===== src/rtl/gslcd_pixel_unpack.sv =====
// Unpacks 32-bit AXI read beats of packed 24 bpp framebuffer data into one pixel per transfer.
// Optional macro GSLCD_UNPACK_RGB_SWAP_EN swaps R and B on out_data for BGR panels.
module gslcd_pixel_unpack #(
    parameter int FRAME_PIXELS = 384000,
    parameter int PCNT_WIDTH   = 19
) (
    input  logic                  axi_aclk,
    input  logic                  axi_areset,
    input  logic                  flush,
    input  logic [31:0]           in_data,
    input  logic                  in_valid,
    output logic                  in_ready,
    output logic [23:0]           out_data,
    output logic                  out_valid,
    input  logic                  out_ready,
    output logic                  out_eof,
    output logic [PCNT_WIDTH-1:0] pix_count
);

    localparam logic [PCNT_WIDTH-1:0] LAST_PIX = PCNT_WIDTH'(FRAME_PIXELS - 1);

    logic [55:0]           byte_buf;
    logic [55:0]           buf_next;
    logic [55:0]           keep_mask;
    logic [5:0]            wr_shift;
    logic [2:0]            count;
    logic [2:0]            count_next;
    logic [PCNT_WIDTH-1:0] pcnt_next;
    logic                  push;
    logic                  pop;

    // Accept only when a whole word still fits, so the buffer never exceeds 7 bytes.
    assign in_ready  = (count <= 3'd3);
    assign out_valid = (count >= 3'd3);
    assign push      = in_valid && in_ready;
    assign pop       = out_valid && out_ready;
    assign out_eof   = out_valid && (pix_count == LAST_PIX);

`ifdef GSLCD_UNPACK_RGB_SWAP_EN
    assign out_data = {byte_buf[7:0], byte_buf[15:8], byte_buf[23:16]};
`else
    assign out_data = byte_buf[23:0];
`endif

    // Pop first, then append the new word at the post-pop fill level. Bytes above the
    // fill level are kept at zero so out_data reads 0 when the buffer is empty.
    always_comb begin
        buf_next   = byte_buf;
        count_next = count;
        pcnt_next  = pix_count;
        keep_mask  = '0;
        wr_shift   = '0;
        if (pop) begin
            buf_next   = byte_buf >> 24;
            count_next = count - 3'd3;
            pcnt_next  = (pix_count == LAST_PIX) ? '0 : pix_count + 1'b1;
        end
        if (push) begin
            wr_shift   = {count_next, 3'b000};
            keep_mask  = ~(56'hFF_FFFF_FFFF_FFFF << wr_shift);
            buf_next   = (buf_next & keep_mask) | ({24'd0, in_data} << wr_shift);
            count_next = count_next + 3'd4;
        end
        if (flush) begin
            buf_next   = '0;
            count_next = '0;
            pcnt_next  = '0;
        end
    end

    always_ff @(posedge axi_aclk or posedge axi_areset) begin
        if (axi_areset) begin
            byte_buf  <= '0;
            count     <= '0;
            pix_count <= '0;
        end else begin
            byte_buf  <= buf_next;
            count     <= count_next;
            pix_count <= pcnt_next;
        end
    end

endmodule

===== config.mk =====
export PLATFORM = ihp-sg13g2
export DESIGN_NAME = gslcd_pixel_unpack
export DESIGN_NICKNAME = d
export VERILOG_FILES = /design/src/rtl/gslcd_pixel_unpack.sv
export SDC_FILE = /design/constraint.sdc
export NUM_CORES = 1
export LEC_CHECK = 0
export ABC_AREA = 1
export ABC_CLOCK_PERIOD_IN_PS = 5300
export BUFFER_PORTS_ARGS = -buffer_cell sg13g2_buf_2
export CAP_MARGIN = 5
export CORE_AREA = 18 18 153 123
export DETAILED_ROUTE_END_ITERATION = 8
export DIE_AREA = 0 0 171 141
export GPL_ROUTABILITY_DRIVEN = 1
export PLACE_DENSITY = 0.85
export SLEW_MARGIN = 20
export SYNTH_ARGS = -nofsm -noshare
export SYNTH_HDL_FRONTEND = slang
export SYNTH_SLANG_ARGS = --single-unit

===== constraint.sdc =====
create_clock -name axi_aclk -period 5.3 [get_ports axi_aclk]
set_clock_uncertainty 0.15 [all_clocks]
set_input_delay 0.53 -clock axi_aclk [delete_from_list [all_inputs] [get_ports axi_aclk]]
set_output_delay 0.53 -clock axi_aclk [all_outputs]
set_load 0.02 [all_outputs]

==> results.py, run 1 <==
metrics = {
    "run_status": {
        "violations": "fanout limit",
        "run_status": "finished with violations",
    },
    "logic_synthesis": {
        "synth.mux.area_fraction_pct": 3.144,
        "synth_area_um2": 8080,
        "synth_cells": 563,
        "ys_top_cells_by_area": "dfrbpq_1 (47%), nand2_1 (9.1%), a21oi_1 (7.5%)",
        "synth_seq_area_share_pct": 47.30,
        "synth-simple-area-share_pct": 21.83,
        "synth.distinct_cells": 30,
        "yosysWarnings": 1,
        "synth_seq_cells": 78,
        "yosys.area_share.xor_xnor_pct": 0,
        "yosysTopAreaCell": "dfrbpq_1",
        "synth_comb_area_leader": "simple AND/OR/NAND/NOR gates",
        "yosysTopAreaCellShare_pct": 47.30,
        "syn-num-nets": 600,
        "synth_compound_area_share_pct": 17.98,
        "syn_area_per_cell_um2": 14.35,
    },
    "finish": {
        "area_growth_pct": 12.71,
        "multiInputGateArea_um2": 3471,
        "finish.net_count": 699,
        "num-fill-cells": 683,
        "antenna_cells_inserted": 0,
        "regArea_um2": 3821,
        "final_common_cell": "nand2_1",
        "layout-drive-gt1-share_pct": 17.37,
        "final_cell_mix": "nand2_1 (101), buf_2 (82), dfrbpq_1 (78)",
    },
    "place": {
        "gp_congestion": 0.5069,
        "dp_hpwl_mm": 14.11,
        "io_buffers": 82,
    },
    "clock_tree": {
        "postCtsSetupRepairBufs": 0,
        "clock_sinks": 78,
        "cts_max_path_buffers": 2,
        "ctsResizeCount": 0,
        "cts-root-buf": "buf_4",
        "cts_made_buffers": 17,
        "cts_tree": "done",
        "clock_latency_ns": 0.33,
        "ctsHoldBuffers": 0,
        "h-tree-depth": 4,
        "clkTransAtPathRegs_ns": 0.04,
    },
    "pwr": {
        "power_frac_comb_pct": 11.0,
        "p_sw_mw": 0.2606,
        "intPower_mw": 1.108,
        "irDropWorstVdd_mv": 1.570,
        "p_clk_share_pct": 27.9,
        "seqPwrFrac_pct": 61.1,
        "power.density_nw_per_um2": 150.3,
        "leakage_nw": 339.5,
        "swShare_pct": 19.03,
        "power_mw": 1.369,
    },
    "setup_path": {
        "cp-end-kind": "register",
        "path_class": "register to register",
        "required_ns": 5.35,
        "path_max_fanout": 8,
        "start_kind": "register",
        "arrival_ns": 2.13,
        "regToRegStartpoint": "count[0]",
        "cp-startpoint": "count[0]",
    },
    "drt": {
        "drt_iter0_drc": 339,
        "vias_per_cell": 6.473,
        "routed_wl_mm": 17.63,
        "drt_first_pass_iters": 4,
        "dr_total_vias": 4285,
        "ant_nets": 0,
        "drc": 0,
        "routedWlPerCell_um": 26.63,
    },
    "global_route": {
        "grt_pass1_vias": 4272,
        "antenna_found_initial": 0,
        "grt_use_total_pct": 10.11,
        "grt_overflow": 0,
        "grt_max_degree": 17,
        "grt_pass1_wl_mm": 27.58,
    },
    "floorplan": {
        "taps": 0,
        "coreArea_um2": 13720,
        "dieArea_um2": 24110,
        "die_x_um": 171,
        "start_util_pct": 58.90,
        "fp-row-count": 27,
        "die-height_um": 141,
        "io_pins": 83,
    },
    "timing": {
        "final.setup.tns_ns": 0,
        "drv_fanout": 1,
        "worst_slew_pin_slew_ns": 0.2608,
        "period_needed_ns": 2.078,
        "finalSetupViolCount": 0,
        "finalCritPeriodShare_pct": 39.21,
        "slew_violations": 0,
        "fmax_mhz": 481.2,
        "rsz0062_at_grt": "false",
        "hold_viol": 0,
        "slew_headroom_pct": 89.60,
    },
    "hold_path": {
        "hp-start": "byte_buf[41]",
        "hp-class": "register to register",
    },
    "run": {
        "max_cap_violations": 0,
    },
}
[worst max-delay path: stages, from the launching register on]
cell and delay, ns:
dfrbpq_1 0.22, nand2_2 0.08, nand2_2 0.07, nand2_2 0.08, buf_1 0.15, inv_4 0.06, nand2_2 0.08, nand2_2 0.08
buf_1 0.18, buf_1 0.17, buf_1 0.19, nand2_1 0.08, o21ai_1 0.07, nand2_1 0.08, o21ai_1 0.06, nand2_1 0.09
a21oi_1 0.08
[layout make-up]
| type | instances | area share, % |
|---|---|---|
| Clock buffer | 17 | 4.304 |
| Inverter | 47 | 2.949 |
| Multi-Input combinational cell | 381 | 38.12 |
| Clock inverter | 2 | 0.1195 |
| Timing Repair Buffer | 137 | 12.55 |
| Sequential cell | 78 | 41.96 |
[Yosys cell counts]
library cell and number:
nand2_1 101, dfrbpq_1 78, a21oi_1 67, o21ai_1 55, inv_1 44, nor2_1 43, buf_1 39, nand3_1 19
a22oi_1 16, mux2_1 14, nor3_1 13, nor2b_1 12, a221oi_1 10, buf_2 8, buf_4 8, nand2b_1 8
nand2_2 6, and2_1 3, nor3_2 3, buf_8 2, inv_4 2, nand3b_1 2, nand4_1 2, nor2_2 2
a21o_1 1, a21oi_2 1, and3_1 1, inv_2 1, nor2b_2 1, nor4_1 1
[cells by family (layout without fill, tap and decap cells)]
logic type / Yosys count / in the layout
buffers and inverters: 104 / 203
AOI/OAI and AO/OA: 150 / 150
and+or+nand+nor: 217 / 217
muxes: 14 / 14
DFF: 78 / 78
[state kept, by name, indices dropped and copies added (netlist names)]
signal,count
count,3
byte_buf,56
pix_count,19
[stage by stage]
stage	std cells	instance area [um2]	hold slack (ns)	worst slack, ns	util (%)
after floorplan	563	8080	0.1286	3.058	-
after global placement	643	8704	0.1444	3.169	63.45
after detailed placement	643	8704	0.1555	3.039	63.45
after CTS	662	9106	0.1670	3.283	66.39
after global routing	662	9106	0.1809	3.052	66.39
final	662	9106	0.1669	3.222	66.39
[final timing paths]
kind / endpoint / slack (ns) / cells past startpoint
hold / removal: byte_buf[41] / 0.17 / 2
hold reg to reg: byte_buf[41] / 0.17 / 2
min in group asynchronous: byte_buf[16] / 0.36 / 2
max in group asynchronous: pix_count[14] / 3.83 / 5
setup reg to reg: byte_buf[39] / 3.22 / 16
setup / recovery: byte_buf[39] / 3.22 / 16
[per-layer routing]
layer	vias up	routed length [um]	global-route usage, %
Metal2	1978	8522	24.34
Metal3	175	8191	16.85
Metal1	2124	-	-
Metal5	-	99	0
Metal4	8	815	0.05686
[power groups by stage]
stage	logic [mW]	registers, mW	clock network [mW]
floorplan	0.105	0.843	0
global placement	0.143	0.844	0
detailed placement	0.147	0.844	0
CTS	0.148	0.836	0.387
global route	0.164	0.838	0.408
finish	0.151	0.836	0.382
(Power assumes the default switching activity.)
==> run 2, diff against run 1 <==
Settings changed: ABC_CLOCK_PERIOD_IN_PS 5300 to 1800, CORE_AREA 18 18 153 123 to 18 18 165 131, DIE_AREA 0 0 171 141 to 0 0 183 149, PLACE_DENSITY 0.85 to 0.77.
Clock period 5.3 ns to 1.8 ns, I/O delays scaled along.
==> results.py, run 2 (synthesis gave the netlist of run 1 again) <==
metrics = {
    "drt": {
        "routedWlPerCell_um": 26.84,
        "drt_first_pass_iters": 5,
        "highest_layer": "Metal5",
        "wl_metal3_mm": 8.732,
        "dr_total_vias": 4323,
        "vias_per_cell": 6.320,
        "metal2Wirelength_mm": 8.694,
        "ant_nets": 0,
        "routed_wl_mm": 18.36,
        "drc": 0,
        "drt_iter0_drc": 309,
        "wl_metal4_um": 886,
    },
    "setup_path": {
        "required_ns": 1.81,
        "r2r_end": "byte_buf[10]",
        "regToRegStartpoint": "count[0]",
        "arrival_ns": 1.66,
        "path_class": "input pin to register",
        "start_kind": "input pin",
        "cp-end-kind": "register",
        "ff2ff_setup_slack_ns": 0.16,
        "reg2reg_depth": 11,
        "path_max_fanout": 8,
    },
    "global_route": {
        "grt_use_total_pct": 9.212,
        "grt_pass1_vias": 4292,
        "grt_max_degree": 17,
        "grt_overflow": 0,
        "antenna_found_initial": 0,
        "grt_pass1_wl_mm": 28.41,
    },
    "place": {
        "io_buffers": 82,
        "dp_hpwl_mm": 14.64,
        "dp_slack_ns": 0.1368,
        "placed_cells": 650,
        "gp_congestion": 0.5193,
        "place_area_um2": 8802,
    },
    "floorplan": {
        "coreArea_um2": 16050,
        "fp-row-count": 29,
        "taps": 0,
        "dieArea_um2": 27270,
        "io_pins": 83,
        "die_x_um": 183,
        "start_util_pct": 50.34,
        "die-height_um": 149,
    },
    "clock_tree": {
        "cts_made_buffers": 17,
        "clock_latency_ns": 0.29,
        "h-tree-depth": 4,
        "cts-root-buf": "buf_8",
        "clkTransAtPathRegs_ns": 0.03,
        "cts_max_path_buffers": 2,
        "cts_tree": "done",
        "clock_sinks": 78,
    },
    "run_status": {
        "run_status": "finished with violations",
        "violations": "fanout limit",
    },
    "timing": {
        "period_needed_ns": 1.643,
        "slew_headroom_pct": 89.50,
        "layout_setup_ws_ns": 0.1573,
        "hold_viol": 0,
        "timing.hold.ws_ns": 0.02325,
        "finalCritPeriodShare_pct": 91.26,
        "slew_violations": 0,
        "final.setup.tns_ns": 0,
        "rsz0062_at_grt": "false",
        "finalSetupViolCount": 0,
        "drv_fanout": 1,
        "worst_slew_pin_slew_ns": 0.2634,
        "fmax_mhz": 608.7,
    },
    "finish": {
        "top_regs": "byte_buf x56, pix_count x19, count x3",
        "final_cell_mix": "nand2_1 (101), buf_2 (92), dfrbpq_1 (78)",
        "final_util_pct": 60.97,
        "area_growth_pct": 21.11,
        "stdcell_count": 684,
        "finalInstanceArea_um2": 9785,
        "layout-drive-gt1-share_pct": 19.01,
        "largest_register": "byte_buf",
        "final_common_cell": "nand2_1",
        "finish.net_count": 721,
        "antenna_cells_inserted": 0,
        "largest_register_ff_count": 56,
    },
    "pwr": {
        "leakage_nw": 453.6,
        "irDropWorstVdd_mv": 5.305,
        "power.density_nw_per_um2": 495.4,
        "power_mw": 4.847,
    },
    "hold_path": {
        "min_to": "byte_buf[50]",
        "hold_depth": 4,
        "hp-start": "in_data[26]",
        "hp-class": "input pin to register",
    },
    "run": {
        "max_cap_violations": 0,
    },
}
## run 2: what timing repair did
item                                    CTS  global route
setup buffers                             0             4
endpoints found under the setup margin    0            25
hold buffers                             11             0
resized for setup                         0             5
endpoints found under the hold margin    14             0
## run 2: routing by layer
metal | vias to the layer above | global-route usage [%]
Metal5 | - | 0
Metal1 | 2165 | -
Metal4 | 4 | 0.1858
Metal2 | 1966 | 22.01
Metal3 | 188 | 15.47
## run 2: final cells by class
cell class / count / area (um2)
Fill cell: 854 / 6263
Clock inverter: 2 / 10.89
Multi-Input combinational cell: 381 / 3471
Clock buffer: 17 / 749.3
Inverter: 47 / 272.2
Timing Repair Buffer: 159 / 1461
Sequential cell: 78 / 3821
## run 2: worst max-delay path by stage
stage | startpoint | end | cells after the start
after floorplan | count[2] | byte_buf[17] | 13
after global placement | count[0] | byte_buf[52] | 13
after detailed placement | count[0] | byte_buf[51] | 13
after CTS | count[0] | byte_buf[28] | 11
after global routing | count[0] | byte_buf[10] | 11
final | in_valid | byte_buf[2] | 9
## run 2: critical path, stage by stage
cell and delay [ns]:
dlygate4sd3_1 0.35, buf_2 0.07, nand2_1 0.12, inv_1 0.20, nand2_1 0.17, nor2_1 0.23
buf_2 0.18, o21ai_1 0.07, a21oi_1 0.07
## run 2: power by group
| part | internal [mW] | switching (mW) |
|---|---|---|
| logic | 0.181 | 0.296 |
| registers | 2.44 | 0.0261 |
| clock network | 1.33 | 0.573 |
| total | 3.95 | 0.895 |
==> run 3, diff against run 2 <==
Settings changed: ABC_CLOCK_PERIOD_IN_PS 1800 to 1360.
Clock period 1.8 ns to 1.36 ns, I/O delays scaled along.
==> results.py, run 3 (synthesis gave the netlist of run 1 again) <==
metrics = {
    "run_status": {
        "run_status": "finished with violations",
        "violations": "fanout limit, setup timing",
    },
    "finish": {
        "top_regs": "byte_buf x56, pix_count x19, count x3",
        "layout-drive-gt1-share_pct": 34.78,
        "finalInstanceArea_um2": 11900,
        "finish.net_count": 831,
        "final_util_pct": 74.12,
        "antenna_cells_inserted": 0,
        "largest_register_ff_count": 56,
        "largest_register": "byte_buf",
        "final_common_cell": "buf_2",
        "final_cell_mix": "buf_2 (110), buf_1 (109), nand2_1 (74)",
        "area_growth_pct": 47.23,
        "num-fill-cells": 594,
    },
    "pwr": {
        "leakage_nw": 391.3,
        "intPower_mw": 5.522,
        "p_sw_mw": 1.371,
        "power_frac_comb_pct": 13.9,
        "irDropWorstVdd_mv": 32.61,
        "swShare_pct": 19.89,
        "power.density_nw_per_um2": 579.5,
        "power_mw": 6.893,
        "p_clk_share_pct": 38.7,
        "seqPwrFrac_pct": 47.4,
    },
    "clock_tree": {
        "clock_sinks": 78,
        "cts_tree": "done",
        "clock_latency_ns": 0.30,
        "clkTransAtPathRegs_ns": 0.03,
        "cts_made_buffers": 17,
        "cts_max_path_buffers": 2,
        "cts-root-buf": "buf_8",
        "h-tree-depth": 4,
    },
    "setup_path": {
        "path_class": "register to register",
        "arrival_ns": 1.65,
        "path_max_fanout": 8,
        "start_kind": "register",
        "path_common_cell": "nand2_2",
        "cp-end-kind": "register",
        "cp_cell_sequence": "nand2_2 > nand2_2 > nand2_2 > inv_8 > nand2_2 > nand2_2 > buf_8 > buf_4 > nand2_2 > o21ai_1 > nand2_1 > o21ai_1 > nand2_1 > a21oi_1",
        "cp_slowest_cell": "dfrbpq_2",
        "slowest_delay_ns": 0.20,
        "required_ns": 1.36,
    },
    "drt": {
        "routedWlPerCell_um": 31.26,
        "drt_iter0_drc": 740,
        "drc": 0,
        "drt_first_pass_iters": 5,
        "vias_per_cell": 6.805,
        "ant_nets": 0,
        "routed_wl_mm": 25.17,
        "dr_total_vias": 5478,
    },
    "floorplan": {
        "fp-row-count": 29,
        "coreArea_um2": 16050,
        "start_util_pct": 50.34,
        "die-height_um": 149,
        "taps": 0,
        "die_x_um": 183,
        "io_pins": 83,
        "dieArea_um2": 27270,
    },
    "timing": {
        "rsz0062_at_grt": "true",
        "hold_viol": 0,
        "slew_violations": 0,
        "fmax_mhz": 602.9,
        "drv_fanout": 1,
        "layout_setup_ws_ns": -0.2987,
        "period_needed_ns": 1.659,
        "worst_slew_pin_slew_ns": 0.2707,
        "finalSetupViolCount": 68,
        "finalCritPeriodShare_pct": 122.0,
        "slew_headroom_pct": 89.20,
    },
    "run": {
        "max_cap_violations": 0,
    },
    "global_route": {
        "grt_pass1_vias": 4800,
        "antenna_found_initial": 0,
        "grt_overflow": 0,
        "grt_pass1_wl_mm": 32.88,
        "grt_use_total_pct": 10.66,
        "grt_max_degree": 17,
    },
    "place": {
        "place_area_um2": 9339,
        "io_buffers": 82,
        "gp_congestion": 0.5032,
        "dp_slack_ns": -0.1771,
        "dp_hpwl_mm": 15.08,
    },
    "hold_path": {
        "hp-class": "input pin to register",
    },
}
## run 3: changes by cell type in the layout (fill, tap and decap cells not counted), sizes merged
cell / delta
buf: +113
dlygate4sd3: +8
## run 3: layout make-up
class	count	area, um2	share of cell area (%)
Multi-Input combinational cell	381	3812	32.05
Timing Repair Buffer	269	3099	26.05
Sequential cell	78	3836	32.25
Clock inverter	2	10.89	0.09152
Clock buffer	28	829.2	6.971
Inverter	47	308.4	2.593
## run 3: timing repair
item                       in CTS  in global routing
hold buffers                   19                  0
resized for setup              78                 94
gates cloned                    0                  0
hold endpoints to repair       27                  0
setup endpoints to repair      61                 75
setup buffers                  27                 33
pin swaps                      35                 50
## run 3: through the flow
step                      TNS (ns)  hold slack, ns  instances
after floorplan             -1.378         0.08550        563
after global placement      -2.417          0.1403        704
after detailed placement    -4.911          0.1492        704
after CTS                   -1.178         0.01451        779
after global routing        -13.50         0.02626        805
final                       -8.441         0.02682        805
## run 3: worst max-delay path, delay by kind of cell, from the launching register on
| family | cells | cell delay [ns] |
|---|---|---|
| flops | 1 | 0.20 |
| buf+inv | 3 | 0.26 |
| simple gates | 8 | 0.62 |
| compound gates | 3 | 0.26 |
## run 3: layer usage
metal   share of wire [%]  routed length, um  GRT usage, %  vias to the layer above
Metal4                 10               2614        0.1351                       30
Metal5               0.91                228             0                        -
Metal2                 47              11730         26.94                     2577
Metal1                  -                  -             -                     2412
Metal3                 42              10590         16.85                      459
## run 3: worst paths after layout
kind                                  to  depth (start not counted)  slack (ns)         start
max                         byte_buf[38]                         14       -0.30      count[0]
min                         byte_buf[41]                          5        0.03   in_data[17]
max reg2reg                 byte_buf[38]                         14       -0.30      count[0]
min reg2reg                 byte_buf[45]                          2        0.16  byte_buf[45]
max in group asynchronous   byte_buf[15]                          5        0.28    axi_areset
min in group asynchronous  pix_count[13]                          3        0.35    axi_areset
## run 3: power groups by stage
stage | Sequential, mW | Combinational [mW] | Clock [mW]
floorplan | 3.28 | 0.428 | 0
global placement | 3.29 | 0.645 | 0
detailed placement | 3.29 | 0.657 | 0
CTS | 3.27 | 0.786 | 2.67
global route | 3.27 | 1.01 | 2.78
finish | 3.27 | 0.956 | 2.67
